$ cat config.mk
export PLATFORM = asap7
export DESIGN_NAME = uart_tx_ctrl
export DESIGN_NICKNAME = d
export VERILOG_FILES = /design/src/rtl/uart_tx_ctrl.sv
export SDC_FILE = /design/constraint.sdc
export NUM_CORES = 1
export LEC_CHECK = 0
export ABC_AREA = 1
export BUFFER_PORTS_ARGS = -buffer_cell BUFx2_ASAP7_75t_R
export CAP_MARGIN = 25
export CORE_UTILIZATION = 62
export CORNER = WC
export CTS_BUF_LIST = BUFx16f_ASAP7_75t_R
export DETAILED_ROUTE_END_ITERATION = 16
export GPL_TIMING_DRIVEN = 0
export PLACE_DENSITY = 0.84
export SYNTH_ARGS = -nofsm -noshare
export SYNTH_HDL_FRONTEND = slang
export SYNTH_SLANG_ARGS = --single-unit
$ cat constraint.sdc
# times in ps, capacitances in fF
create_clock -name clk -period 750 [get_ports clk]
set_input_delay 112.5 -clock clk [delete_from_list [all_inputs] [get_ports clk]]
set_output_delay 112.5 -clock clk [all_outputs]
set_load 5 [all_outputs]
$ cat src/rtl/uart_tx_ctrl.sv
// UART transmit sequencer: byte FIFO in front of an 8N1 serialiser paced by a 16x baud strobe.
// Each bit is held for 16 strobes; frames run back-to-back while the FIFO has data.
module uart_tx_ctrl #(
  parameter int unsigned FIFO_AW   = 4,
  parameter int unsigned DATA_BITS = 8
) (
  input  logic                 clk,
  input  logic                 reset,
  input  logic                 en_16_x_baud,
  input  logic [DATA_BITS-1:0] data_in,
  input  logic                 write_buffer,
  output logic                 serial_out,
  output logic                 tx_busy,
  output logic                 buffer_empty,
  output logic                 buffer_half_full,
  output logic                 buffer_full
);

  localparam int unsigned DEPTH  = 2 ** FIFO_AW;
  localparam int unsigned CNT_W  = FIFO_AW + 1;
  localparam int unsigned IDX_W  = (DATA_BITS > 1) ? $clog2(DATA_BITS) : 1;
  localparam int unsigned TICK_W = 4;

  typedef enum logic [1:0] {
    ST_IDLE,
    ST_START,
    ST_DATA,
    ST_STOP
  } state_e;

  state_e               state_q, state_d;
  logic [TICK_W-1:0]    tick_q, tick_d;
  logic [IDX_W-1:0]     idx_q, idx_d;
  logic [DATA_BITS-1:0] shift_q, shift_d;
  logic [FIFO_AW-1:0]   wr_ptr_q, wr_ptr_d;
  logic [FIFO_AW-1:0]   rd_ptr_q, rd_ptr_d;
  logic [CNT_W-1:0]     count_q, count_d;
  logic                 serial_q, serial_d;
  logic                 busy_q, busy_d;
  logic                 empty_q, empty_d;
  logic                 half_q, half_d;
  logic                 full_q, full_d;
  logic [DATA_BITS-1:0] mem_q [DEPTH];
  logic                 push_c;
  logic                 pop_c;
  logic                 bit_end_c;

  // Frame sequencing; a pop loads the FIFO head into the shift register.
  always_comb begin
    state_d   = state_q;
    tick_d    = tick_q;
    idx_d     = idx_q;
    shift_d   = shift_q;
    pop_c     = 1'b0;
    bit_end_c = en_16_x_baud && (tick_q == TICK_W'(15));
    if (en_16_x_baud) begin
      tick_d = tick_q + TICK_W'(1);
    end
    case (state_q)
      ST_IDLE: begin
        if (en_16_x_baud && !empty_q) begin
          pop_c   = 1'b1;
          shift_d = mem_q[rd_ptr_q];
          tick_d  = '0;
          state_d = ST_START;
        end
      end
      ST_START: begin
        if (bit_end_c) begin
          idx_d   = '0;
          state_d = ST_DATA;
        end
      end
      ST_DATA: begin
        if (bit_end_c) begin
          if (idx_q == IDX_W'(DATA_BITS - 1)) begin
            state_d = ST_STOP;
          end else begin
            idx_d = idx_q + IDX_W'(1);
          end
        end
      end
      ST_STOP: begin
        if (bit_end_c) begin
          if (!empty_q) begin
            pop_c   = 1'b1;
            shift_d = mem_q[rd_ptr_q];
            tick_d  = '0;
            state_d = ST_START;
          end else begin
            state_d = ST_IDLE;
          end
        end
      end
      default: state_d = ST_IDLE;
    endcase
  end

  // Line level and busy follow the state being entered, so they change on the same edge.
  always_comb begin
    serial_d = 1'b1;
    busy_d   = (state_d != ST_IDLE);
    case (state_d)
      ST_START: serial_d = 1'b0;
      ST_DATA:  serial_d = shift_d[idx_d];
      default:  serial_d = 1'b1;
    endcase
  end

  // FIFO bookkeeping; writes are gated by the registered full flag.
  always_comb begin
    push_c   = write_buffer && !full_q;
    wr_ptr_d = push_c ? wr_ptr_q + FIFO_AW'(1) : wr_ptr_q;
    rd_ptr_d = pop_c ? rd_ptr_q + FIFO_AW'(1) : rd_ptr_q;
    count_d  = count_q;
    if (push_c && !pop_c) begin
      count_d = count_q + CNT_W'(1);
    end else if (pop_c && !push_c) begin
      count_d = count_q - CNT_W'(1);
    end
    empty_d = (count_d == CNT_W'(0));
    half_d  = (count_d >= CNT_W'(DEPTH / 2));
    full_d  = (count_d == CNT_W'(DEPTH));
  end

  always_ff @(posedge clk) begin
    if (!reset) begin
      state_q  <= ST_IDLE;
      tick_q   <= '0;
      idx_q    <= '0;
      shift_q  <= '0;
      wr_ptr_q <= '0;
      rd_ptr_q <= '0;
      count_q  <= '0;
      serial_q <= 1'b1;
      busy_q   <= 1'b0;
      empty_q  <= 1'b1;
      half_q   <= 1'b0;
      full_q   <= 1'b0;
    end else begin
      state_q  <= state_d;
      tick_q   <= tick_d;
      idx_q    <= idx_d;
      shift_q  <= shift_d;
      wr_ptr_q <= wr_ptr_d;
      rd_ptr_q <= rd_ptr_d;
      count_q  <= count_d;
      serial_q <= serial_d;
      busy_q   <= busy_d;
      empty_q  <= empty_d;
      half_q   <= half_d;
      full_q   <= full_d;
    end
  end

  // Storage needs no reset: pointers and count define validity.
  always_ff @(posedge clk) begin
    if (push_c) begin
      mem_q[wr_ptr_q] <= data_in;
    end
  end

  assign serial_out       = serial_q;
  assign tx_busy          = busy_q;
  assign buffer_empty     = empty_q;
  assign buffer_half_full = half_q;
  assign buffer_full      = full_q;

endmodule

==> impl.org, run 1 <==
** Run status
- Result of the run :: finished, final reports clean

** Logic synthesis
- After synthesis, the cell types taking the most area are DFFHQNx1 41%, AOI21x1 10%, AO21x1 9.8%, NOR2x1 9.7%, NAND2x1 6.8%.
- Among all flip-flop cells after synthesis, the most frequent one is DFFHQNx1.
- In the post-synthesis netlist, the cell with the most instances is DFFHQNx1.
- Synthesized cell area :: ~120 sq um
- The netlist uses 27 different library cells.
- Yosys top cell area share :: 0.4117
- Async set or reset register ratio after synthesis :: 0
- Most frequent cells after synthesis :: 167 x DFFHQNx1, 133 x AO21x1, 131 x NOR2x1
- For this run, the number of Yosys warnings is 1.
- The cell count after synthesis came out at slightly above 900.
- For this run, the register share of the synthesized area comes to 0.4117.
- After synthesis the netlist holds a flip-flop and latch count of ~170.
- The synthesized design spends more area on one cell type than any other, namely DFFHQNx1.
- The number of nets in the synthesized netlist is roughly 940.
- Each instance of the synthesized netlist takes up on average between 0.1 and 0.15 sq um.

** Timing
- At the pin with the least slew margin, the transition time is around 200 ps.
- Headroom to the max-slew limit :: 0.3895
- Setup total negative slack on the finished layout was measured at 0 ps.
- Setup repair after global routing left no endpoint under its margin.
- Final hold analysis gives a worst-case slack of a little under 70 ps.
- Min cycle time layout :: around 540 ps
- Period utilization :: 0.7169
- The hold violation total from the final report is 0.
- Skew final :: ~13 ps
- Pins over their slew limit :: 0
- Upper clock frequency limit :: around 1.9 GHz
- Count of final setup violators :: 0

** Power and ir drop
- The worst-case IR drop observed on VDD is roughly 2 mV.
- The analysis attributes to cell leakage a power of between 1500 and 2000 nW.
- Of the total power, combinational logic draws 0.257.
- Of the total power, the share spent switching nets is 0.3148.
- Power per cell area :: roughly 5700 nW/um^2
- For this design the total switching power over the nets is ~0.23 mW.
- The share of total power dissipated in the clock network is 0.317.
- Share of total power in sequential cells :: 0.425
- The internal power of the cells totals slightly above 0.5 mW.

** Final layout
- Across the whole layout, storage elements account for approximately 50 sq um.
- For this run, the post-layout net count is 976.
- Proportion of layout cells with a drive suffix above 1 :: 0.2129
- Area used by multi-input combinational logic :: 61.83 sq um
- The area growth from synthesis to layout is 10.38%.
- The filler cells instantiated in the layout total roughly 900.
- Diodes inserted :: 0

** Worst setup path
- In this design, the critical path's most frequently occurring cell is AOI21x1.
- The critical path is of the reg2reg type.
- Along the worst path, the maximum fanout reaches 10.
- Element type at the critical path end :: register
- Data arrival, critical path :: just under 600 ps
- At the worst endpoint, the required time is roughly 800 ps.
- Startpoint type of the worst setup path :: register
- Delay of the slowest critical-path stage :: between 80 and 90 ps
- Library cell contributing the largest single delay on the critical path :: BUFx3
- Traced cell by cell, the critical path runs through BUFx2, INVx1, BUFx3, AOI21x1, AOI21x1, AOI21x1, NAND2x1, AOI21x1, OAI21x1, OAI21x1, OAI21x1.
- Across all register-to-register paths, the minimum setup slack is approximately 210 ps.

** Die
- The floorplan step set the die width to between 15 and 20 um.
- Core ar. :: about 190 sq um
- Count of pins on the block boundary :: 17
- Standard-cell rows :: 50
- From bottom edge to top edge, the die measures approximately 16 um.
- The floorplan step defined a die boundary enclosing around 250 sq um.
- Initial standard-cell utilization of the core :: 0.6362

** Job
- Max-cap violations in this run came to 0.

** Clocking
- Clock Root Buffer :: BUFx16f
- Resized cells post-CTS :: 0
- CTS Buffer Depth :: 2
- Clock tree synthesis found a total of ~170 sinks.
- Maximum level of the CTS H-tree :: 4
- Cts bufs inserted :: 17
- Post-CTS Hold Fix Bufs :: 0
- TritonCTS built the clock tree.
- Clock insertion delay at the later pin of the skew report :: roughly 87 ps
- In this run the post-CTS setup repair buffer count came out at 0.
- Clock-pin slew was measured on the worst setup and hold paths at roughly 19 ps.

** Routing
- Dividing the detail-routed wire length by the instance count gives between 2 and 2.5 um.
- Number of DRC violations after detailed-routing iteration 0 :: 161
- Length of routed wiring on M2 :: 961 um
- Total M3 wirelength after detailed routing :: 1235 um
- After detailed routing, the number of remaining DRC violations is 0.
- Detailed routing inserted a total of 8166 vias.
- Final wirelength :: 2541 um
- Number of optimization iterations in the first detailed-route pass :: 6
- After detailed routing, the M4 layer carries ~300 um of wire.
- Remaining antenna violation count after routing :: 0
- Via-per-instance ratio :: 7.582

** Worst hold path
- The worst hold path begins at reset.
- The tightest min-delay check is of the in2reg type.

** Placement
- The HPWL after detailed placement is 1762 um.
- During placement, the flow inserted port buffers numbering 16.
- Placer Congestion :: 0.6111

** Global routing
- Entering global routing, the biggest net connects 17 pins.
- Vias in the first global route :: roughly 7.3k
- Global-route wire length before repair :: between 3000 and 4000 um
- Residual overflow from global routing :: 0
- In the global route stage, overall resource usage came out at 0.1279.
==> per-layer routing <==
layer  global-route usage  vias up  share of wire
M1                      -     3109              -
M2                 0.3130     4462           0.38
M3                 0.2568      550           0.49
M4                0.02973       45           0.12
M5                0.02165        0          0.014
M6                      0        0              0
M7                      0        -              0
==> area by class of cell <==
cell class / instances / area share
multi-input combinational: 636 / 0.4736
sequential: 167 / 0.3730
clock buffer: 18 / 0.04423
buffer: 70 / 0.04021
tap: 100 / 0.02234
inverter: 56 / 0.01910
clock inverter: 14 / 0.01854
timing repair buffer: 16 / 0.008935
==> power by group through the flow <==
stage / Combinational [mW] / Sequential, mW / Clock, mW
floorplan: 0.163 / 0.315 / 0
global placement: 0.185 / 0.319 / 0
detailed placement: 0.187 / 0.319 / 0
CTS: 0.188 / 0.314 / 0.233
global route: 0.197 / 0.316 / 0.241
finish: 0.190 / 0.314 / 0.234
==> cells by family after synthesis <==
group	after synthesis	share of synthesized area
buffers and inverters	126	0.06546
flip-flops	167	0.4117
XOR/XNOR	7	0.009615
AO/OA/AOI/OAI	319	0.2769
AND/OR/NAND/NOR	310	0.2363
==> critical path, delay by kind of cell, from the launching register on <==
kind	cells	cell delay, ps
flops	1	76
compound gates	7	175
simple gates	1	33
buf+inv	3	215
==> flip-flops by register name, summed over array words and instances, names as in the netlist, named ones only <==
name,cells
state_q,2
mem_q,128
buffer_full,1
tx_busy,1
rd_ptr_q,4
serial_out,1
wr_ptr_q,4
count_q,5
tick_q,4
idx_q,3
buffer_half_full,1
buffer_empty,1
shift_q,8
==> through the flow <==
stage / instances / power [mW] / worst slack, ps / cell area (sq um) / utilization
after floorplan: 929 / 0.4784 / 280.2 / 118.3 / -
after global placement: 1045 / 0.5037 / 208.3 / 122.4 / 0.6582
after detailed placement: 1045 / 0.5061 / 207.0 / 122.4 / 0.6582
after CTS: 1077 / 0.7356 / 217.5 / 130.5 / 0.7023
after global routing: 1077 / 0.7540 / 204.5 / 130.5 / 0.7023
final: 1077 / 0.7378 / 212.3 / 130.5 / 0.7023
==> path summary, 6_finish.rpt <==
path           endpoint  cells past startpoint
max          serial_out                     11
min           tick_q[2]                      2
max reg2reg  serial_out                     11
min reg2reg   tick_q[3]                      1
==> layout by cell type (no fill, tap or decap), types with 10 or more instances in the layout <==
master	synthesis	routed
DFFHQNx1	167	167
AO21x1	133	133
NOR2x1	131	131
AOI21x1	104	104
NAND2x1	92	92
BUFx2	60	76
INVx1	53	54
OAI21x1	42	42
OA21x2	40	40
AND3x1	31	31
AND2x2	28	28
BUFx16f	0	18
BUFx3	10	10
No activity file was read; power rests on OpenSTA's default activity.
==> run 2, diff against run 1 <==
--- a/config.mk
+++ b/config.mk
@@ -5,7 +5,7 @@
 export SDC_FILE = /design/constraint.sdc
 export NUM_CORES = 1
 export LEC_CHECK = 0
-export ABC_AREA = 1
+export ABC_AREA = 0
 export BUFFER_PORTS_ARGS = -buffer_cell BUFx2_ASAP7_75t_R
 export CAP_MARGIN = 25
 export CORE_UTILIZATION = 62
==> constraint.sdc (replaced) <==
# times in ps, capacitances in fF
create_clock -name clk -period 562 [get_ports clk]
set_input_delay 84.3 -clock clk [delete_from_list [all_inputs] [get_ports clk]]
set_output_delay 84.3 -clock clk [all_outputs]
set_load 5 [all_outputs]
==> impl.org, run 2 <==
** Clocking
- Post-CTS Hold Fix Bufs :: 0
- After clock tree synthesis, the repair step resized 0 gates.
- Buffer count from post-CTS setup fixing :: 0
- The longest clock path from root to sink contains 2 buffers.
- Clock-pin slew was measured on the worst setup and hold paths at around 19 ps.
- Clock insertion delay at the later pin of the skew report :: approximately 86 ps
- Clock Root Buffer :: BUFx16f
- TritonCTS created 17 clock buffers.
- Number of clock sinks :: between 150 and 200
- TritonCTS built the clock tree.
- In this run the number of H-tree levels came out at 4.

** Die
- Die area :: 240.3 sq um
- Initial standard-cell utilization of the core :: 0.6354
- The core region is between 150 and 200 sq um.
- From left edge to right edge, the die measures between 15 and 20 um.
- The die is roughly 16 um tall.
- Count of pins on the block boundary :: 17
- The floorplan has slightly below 50 rows.

** Timing
- Across the routed clock network, the largest skew measured is between 8 and 9 ps.
- Measured against its own limit, the worst slew margin works out to 0.5754.
- Derived from the worst setup path, the maximum achievable clock frequency is between 1.5 and 2 GHz.
- Setup violations remaining at the end of the flow were counted as 0.
- After layout, the minimum clock period comes to about 550 ps.
- Pins over their slew limit :: 0
- Setup repair after global routing left no endpoint under its margin.
- Period utilization :: 0.9793
- Sum of negative setup slack :: 0 ps
- The hold violation total from the final report came to 0.
- Worst Max-Slew Pin Slew :: ~140 ps

** Routing
- The pre-antenna-repair detailed-routing pass consisted of 4 iterations.
- In the routed layout, each cell is associated on average with a via count of approximately 7.8.
- The final layout contains routed wiring with a total length of roughly 2500 um.
- The first routing iteration left 243 violations.
- Detailed-route wire length per cell :: ~2.4 um
- Remaining antenna violation count after routing :: 0
- Detailed routing inserted a total of between 8k and 9k vias.
- After detailed routing, the number of remaining DRC violations is 0.

** Placement
- Placer Congestion :: approximately 0.64
- Number of port buffers :: 15
- Detailed placement HPWL :: around 1700 um

** Final layout
- Leading cell types in the layout, fill and taps excluded :: 166 x DFFHQNx1, 133 x NAND2x1, 86 x INVx1, 86 x AO21x1, 71 x OA21x2
- The library cell used most frequently in the layout, excluding fill and tap cells, is DFFHQNx1.
- Area overhead of the layout relative to synthesis :: 10.78%
- For this run, the post-layout net count is between 900 and 1k.
- Leading registers by flop count :: mem_q x128, shift_q x8, count_q x5
- The register with the most flip-flops in the layout has around 130 of them.
- In the final layout, the share of cells above drive strength 1 is 0.3273.
- Counting flops per register, the top entry is mem_q.
- 0 antenna diodes ended up in the layout.

** Worst hold path
- The startpoint identified for the worst hold timing path is reset.
- In this run the worst hold path is classified as in2reg.

** Logic synthesis
- Top cell type by total area after synthesis :: DFFHQNx1
- Synthesis Warnings :: 1
- Of the total synthesized cell area, the portion taken by AND, OR, NAND and NOR gates is 0.2413.
- Largest cells by area after synthesis :: DFFHQNx1 43%, NAND2x1 10%, AO21x1 6.7%, OA21x2 6.4%, OA211x2 5.8%
- Post-synthesis register bit count :: around 170
- Post-synth top flop :: DFFHQNx1
- A synthesized cell averages between 0.1 and 0.15 sq um.
- Of the total synthesized cell area, the portion taken by full adders, half adders and majority gates is 0.
- Most common cell in the netlist :: DFFHQNx1
- After synthesis, the most frequently instantiated cells are 167 x DFFHQNx1, 133 x NAND2x1, 86 x AO21x1.
- The netlist uses 30 different library cells.
- In the synthesized netlist, the number of instances is ~890.
- Net count after synthesis :: 900
- Of the synthesized area, sequential elements account for 0.4308.
- The share of the synthesized area in compound gates (AO/OA/AOI/OAI) was 0.2331.
- After synthesis, the largest family of logic cells by area is simple AND/OR/NAND/NOR gates.
- The share of synthesized area in the top cell type comes to 0.4308.
- Xor/xnor cell area share of the yosys netlist :: 0.01715
- The synthesized netlist occupies a cell area of roughly 110 sq um.
- Of all flip-flops after synthesis, the portion carrying an async set or reset was 0.

** Worst setup path
- The slowest stage of the critical path is the DFFHQNx2 cell.
- In this design, the stage delay of the slowest critical-path cell is 111 ps.
- In this run the worst path has a maximum fanout of 10.
- Startpoint type of the worst setup path :: register
- Data on the critical path arrives at its endpoint at 631 ps.
- Critical path data required time :: between 600 and 700 ps
- The worst setup path is captured at a register.
- The worst setup path is of the reg2reg kind.
- Counting stages on the worst path, the most repeated cell is OA21x2.
- Worst-path cell chain :: INVx1, BUFx2, OA211x2, OR3x1, AO32x1, OA21x2, AO221x1, OA33x2, OA21x2

** Job
- Max_cap viols :: 0

** Global routing
- Pin count of the biggest net entering global routing :: 17
- Global-route wire length before repair :: about 3700 um
- The total overflow left after global routing is 0.
- The via count of the first global-routing pass was between 7k and 8k.
- Overall track demand over capacity in global routing :: 0.1252

** Power and ir drop
- Across the VDD grid, the largest voltage drop is between 2 and 3 mV.
- Power spread over the standard cell area amounts to around 6700 nW/um^2.
- After layout, the design draws a total of 0.8332 mW.
- Summed over all cells, the static leakage comes to about 1600 nW.

** Run status
- The run finished with clean final reports.
## run 2: cell type report
class                      instances  area (sq um)
buffer                            65         5.059
clock buffer                      19         6.094
clock inverter                    13         2.129
fill                             899         52.66
inverter                          85         3.718
multi-input combinational        571         55.56
sequential                       167         48.71
tap                               98         2.858
timing repair buffer              15         1.094
## run 2: logic make-up (layout without fill, tap and decap cells)
group                     count (synthesis)  count (layout)
buffers and inverters                   150             197
xor gates and xnor gates                 12              12
and+or+nand+nor                         309             309
DFF                                     167             167
AOI/OAI and AO/OA                       250             250
## run 2: worst paths after layout
kind,endpoint,cells past startpoint,slack (ps)
setup / recovery,serial_out,9,12
hold / removal,state_q[1],2,44
setup reg to reg,serial_out,9,12
hold reg to reg,shift_q[0],2,94
## run 2: critical path: cells and delay by family (launching register included)
kind	cells	cell delay, ps
AO/OA/AOI/OAI	6	297
buffers and inverters	2	85
flip-flops	1	111
AND/OR/NAND/NOR	1	51
## run 2: routing by layer
metal	part of all wire	vias up	global-route usage	wire length [um]
M1	-	3041	-	-
M2	0.35	4388	0.2799	880
M3	0.51	559	0.2676	1272
M4	0.11	76	0.02792	271
M5	0.026	5	0.03003	65
M6	0.0020	0	0	5
M7	0	-	0	0
## run 2: metrics by stage
step | hold slack [ps] | std cells | util | instance area (sq um) | setup slack (ps)
after global placement | 93.30 | 1001 | 0.6577 | 117.0 | 12.68
final | 44.45 | 1033 | 0.7040 | 125.2 | 11.63
after global routing | 42.53 | 1033 | 0.7040 | 125.2 | 9.498
after CTS | 42.82 | 1033 | 0.7039 | 125.2 | 4.142
after detailed placement | 93.75 | 1001 | 0.6577 | 117.0 | 8.555
after floorplan | 91.67 | 888 | - | 113.0 | 70.14
## run 2: power by group
| group | switching, mW | total [mW] | internal (mW) |
|---|---|---|---|
| sequential | 0.0239 | 0.359 | 0.334 |
| combinational | 0.0704 | 0.155 | 0.0835 |
| clock | 0.128 | 0.320 | 0.192 |
==> run 3, diff against run 2 <==
--- a/config.mk
+++ b/config.mk
@@ -14,6 +14,7 @@
 export DETAILED_ROUTE_END_ITERATION = 16
 export GPL_TIMING_DRIVEN = 0
 export PLACE_DENSITY = 0.84
+export REMOVE_ABC_BUFFERS = 1
 export SYNTH_ARGS = -nofsm -noshare
 export SYNTH_HDL_FRONTEND = slang
 export SYNTH_SLANG_ARGS = --single-unit
==> impl.org, run 3 (synthesized netlist as in run 2, its figures left out) <==
** Worst setup path
- Delay of the slowest critical-path stage :: 117 ps
- Startpoint type of the worst setup path :: register
- Data arrival, critical path :: between 600 and 700 ps
- Critical-path maximum fanout :: 31
- CP Class :: reg2reg
- Most Frequent Cell on Critical Path :: OA21x2
- The number of buffers and inverters on the critical path is 2.
- The critical path goes through BUFx12f, BUFx16f, OA211x2, OR3x1, AO32x1, OA21x2, AO221x1, OA33x2, OA21x2.
- Element type at the critical path end :: register
- In this run the register-to-register setup slack is 11 ps.
- Critical path data required time :: ~630 ps
- For this design, the slowest cell found on the critical path is DFFHQNx3.
- Crit-path leading delay family :: compound AO/OA/AOI/OAI gates

** Final layout
- The register with the most flip-flops in the layout has around 130 of them.
- In the layout the commonest cells are 164 x DFFHQNx1, 133 x NAND2x1, 87 x INVx1.
- The net count of the finished layout is slightly below 900.
- Area overhead of the layout relative to synthesis :: 7.635%
- After the flow finishes, the layout carries non-filler instances totaling 994.
- Diodes inserted :: 0
- Largest register by flop count :: mem_q
- In the final layout, the share of cells above drive strength 1 is 0.2991.
- Layout fillers :: ~830
- The library cell used most frequently in the layout, excluding fill and tap cells, is DFFHQNx1.
- Leading registers by flop count :: mem_q x128, shift_q x8, count_q x5

** Global routing
- Vias in the first global route :: 6935
- Global routing finished with a remaining overflow of 0.
- Pin count of the biggest net entering global routing :: 33
- Across every metal layer, demand over resource in global routing totals 0.1061.
- Global-route wire length before repair :: 3339 um

** Routing
- For this block, the initial DRC count from the detailed router was 165.
- After detailed routing, the average wire length per cell comes to about 2.1 um.
- Remaining antenna violation count after routing :: 0
- The routed design has around 2100 um of wire.
- Total DRC errors in the routed layout :: 0
- In the detailed route, the total length drawn on M3 is between 1000 and 1500 um.
- Number of optimization iterations in the first detailed-route pass :: 4
- Top metal layer carrying routed signals :: M5
- Via total after detailed routing :: approximately 7.8k
- Length of routed wiring on M2 :: around 770 um
- Via-per-instance ratio :: roughly 7.8
- The routed design uses 233 um of M4 wire.

** Die
- The die is ~16 um tall.
- DIE WIDTH :: 15.50 um
- In this run the core area contains 49 standard-cell rows.
- The die covers between 200 and 250 sq um.
- After floorplanning, the core was sized to cover 177.9 sq um.
- 17 I/O pins were placed.
- Initial standard-cell utilization of the core :: 0.6354

** Clocking
- Clock insertion delay at the later pin of the skew report :: about 87 ps
- Reg clk slew, reported paths :: between 15 and 20 ps
- Maximum level of the CTS H-tree :: 4
- Post-CTS Hold Fix Bufs :: 0
- The longest clock path from root to sink contains 2 buffers.
- CTS saw roughly 170 sinks.
- In this run the clock root is driven by a BUFx16f.
- Cts bufs inserted :: 17
- TritonCTS built the clock tree.

** Timing
- Worst Max-Slew Pin Slew :: slightly below 300 ps
- Upper clock frequency limit :: approximately 1.8 GHz
- Skew final :: 10.17 ps
- Summed over all failing endpoints, the final setup total negative slack is 0 ps.
- Hold WS :: ~68 ps
- The hold violation total from the final report came to 0.
- Pins over their slew limit :: 0
- In the finished design, the share of the clock period the worst path needs comes to 0.9806.
- Min cycle time layout :: ~550 ps
- Count of final setup violators :: 0
- Headroom to the max-slew limit came out at 0.07856.

** Power and ir drop
- Share of power burned in the clock network :: 0.361
- Cell leakage power :: around 1600 nW
- Across the VDD grid, the largest voltage drop is 2.747 mV.
- The share of total power dissipated in combinational logic is 0.187.
- Power per cell area :: roughly 6600 nW/um^2
- The share of total power dissipated in sequential elements is 0.451.
- Total Power :: roughly 0.80 mW
- The analysis attributes to net switching a power of between 0.15 and 0.2 mW.
- The internal portion of the total power is between 0.5 and 0.6 mW.
- Of the total power, the share spent switching nets is 0.2502.

** Placement
- Detailed placement HPWL :: roughly 1300 um
- Number of port buffers :: 16
- The congestion estimate from routability-driven global placement came to roughly 0.56.
- Placed insts :: between 900 and 1k

** Run status
- Result of the run :: finished, final reports clean

** Worst hold path
- Class of the tightest hold or removal check :: in2reg

** Job
- Max_cap viols :: 0
==> run 3: metal layers <==
layer	track usage	vias to the layer above
M5	0.02868	0
M1	-	2966
M7	0	-
M6	0	0
M3	0.2144	500
M2	0.2504	4249
M4	0.02192	39
==> run 3: cell type report <==
class	count	area, sq um	area share
Tap cell	98	2.858	0.02349
Timing Repair Buffer	40	3.980	0.03271
Clock buffer	18	5.774	0.04745
Inverter	85	3.805	0.03128
Clock inverter	14	0.8311	0.006830
Multi-Input combinational cell	572	55.67	0.4575
Sequential cell	167	48.76	0.4007
==> run 3: path summary, 6_finish.rpt <==
check	end	cells past startpoint	start
setup / recovery	serial_out	9	register
hold / removal	mem_q[2][7]	2	data_in[7]
setup reg to reg	serial_out	9	register
hold reg to reg	shift_q[0]	2	shift_q[0]
==> run 3: what timing repair did <==
item | CTS | global route
setup endpoints to repair | 9 | 5
setup buffers | 4 | 15
cloned | 0 | 2
resized for setup | 7 | 2
pin swaps | 0 | 1
==> run 3: stage by stage <==
stage | worst slack [ps] | instance area, sq um | utilization
floorplan | -581.3 | 108.0 | -
CTS | 2.560 | 120.3 | 0.6765
global route | -0.9014 | 121.7 | 0.6840
global placement | -815.2 | 112.0 | 0.6296
detailed placement | -249.0 | 113.3 | 0.6367
finish | 10.88 | 121.7 | 0.6840
==> run 3: power groups by stage <==
stage               combinational, mW  sequential (mW)  clock (mW)
floorplan                       0.116            0.372           0
detailed placement              0.143            0.368           0
finish                          0.150            0.360       0.288
CTS                             0.145            0.360       0.288
global placement                0.132            0.375           0
global route                    0.157            0.362       0.298
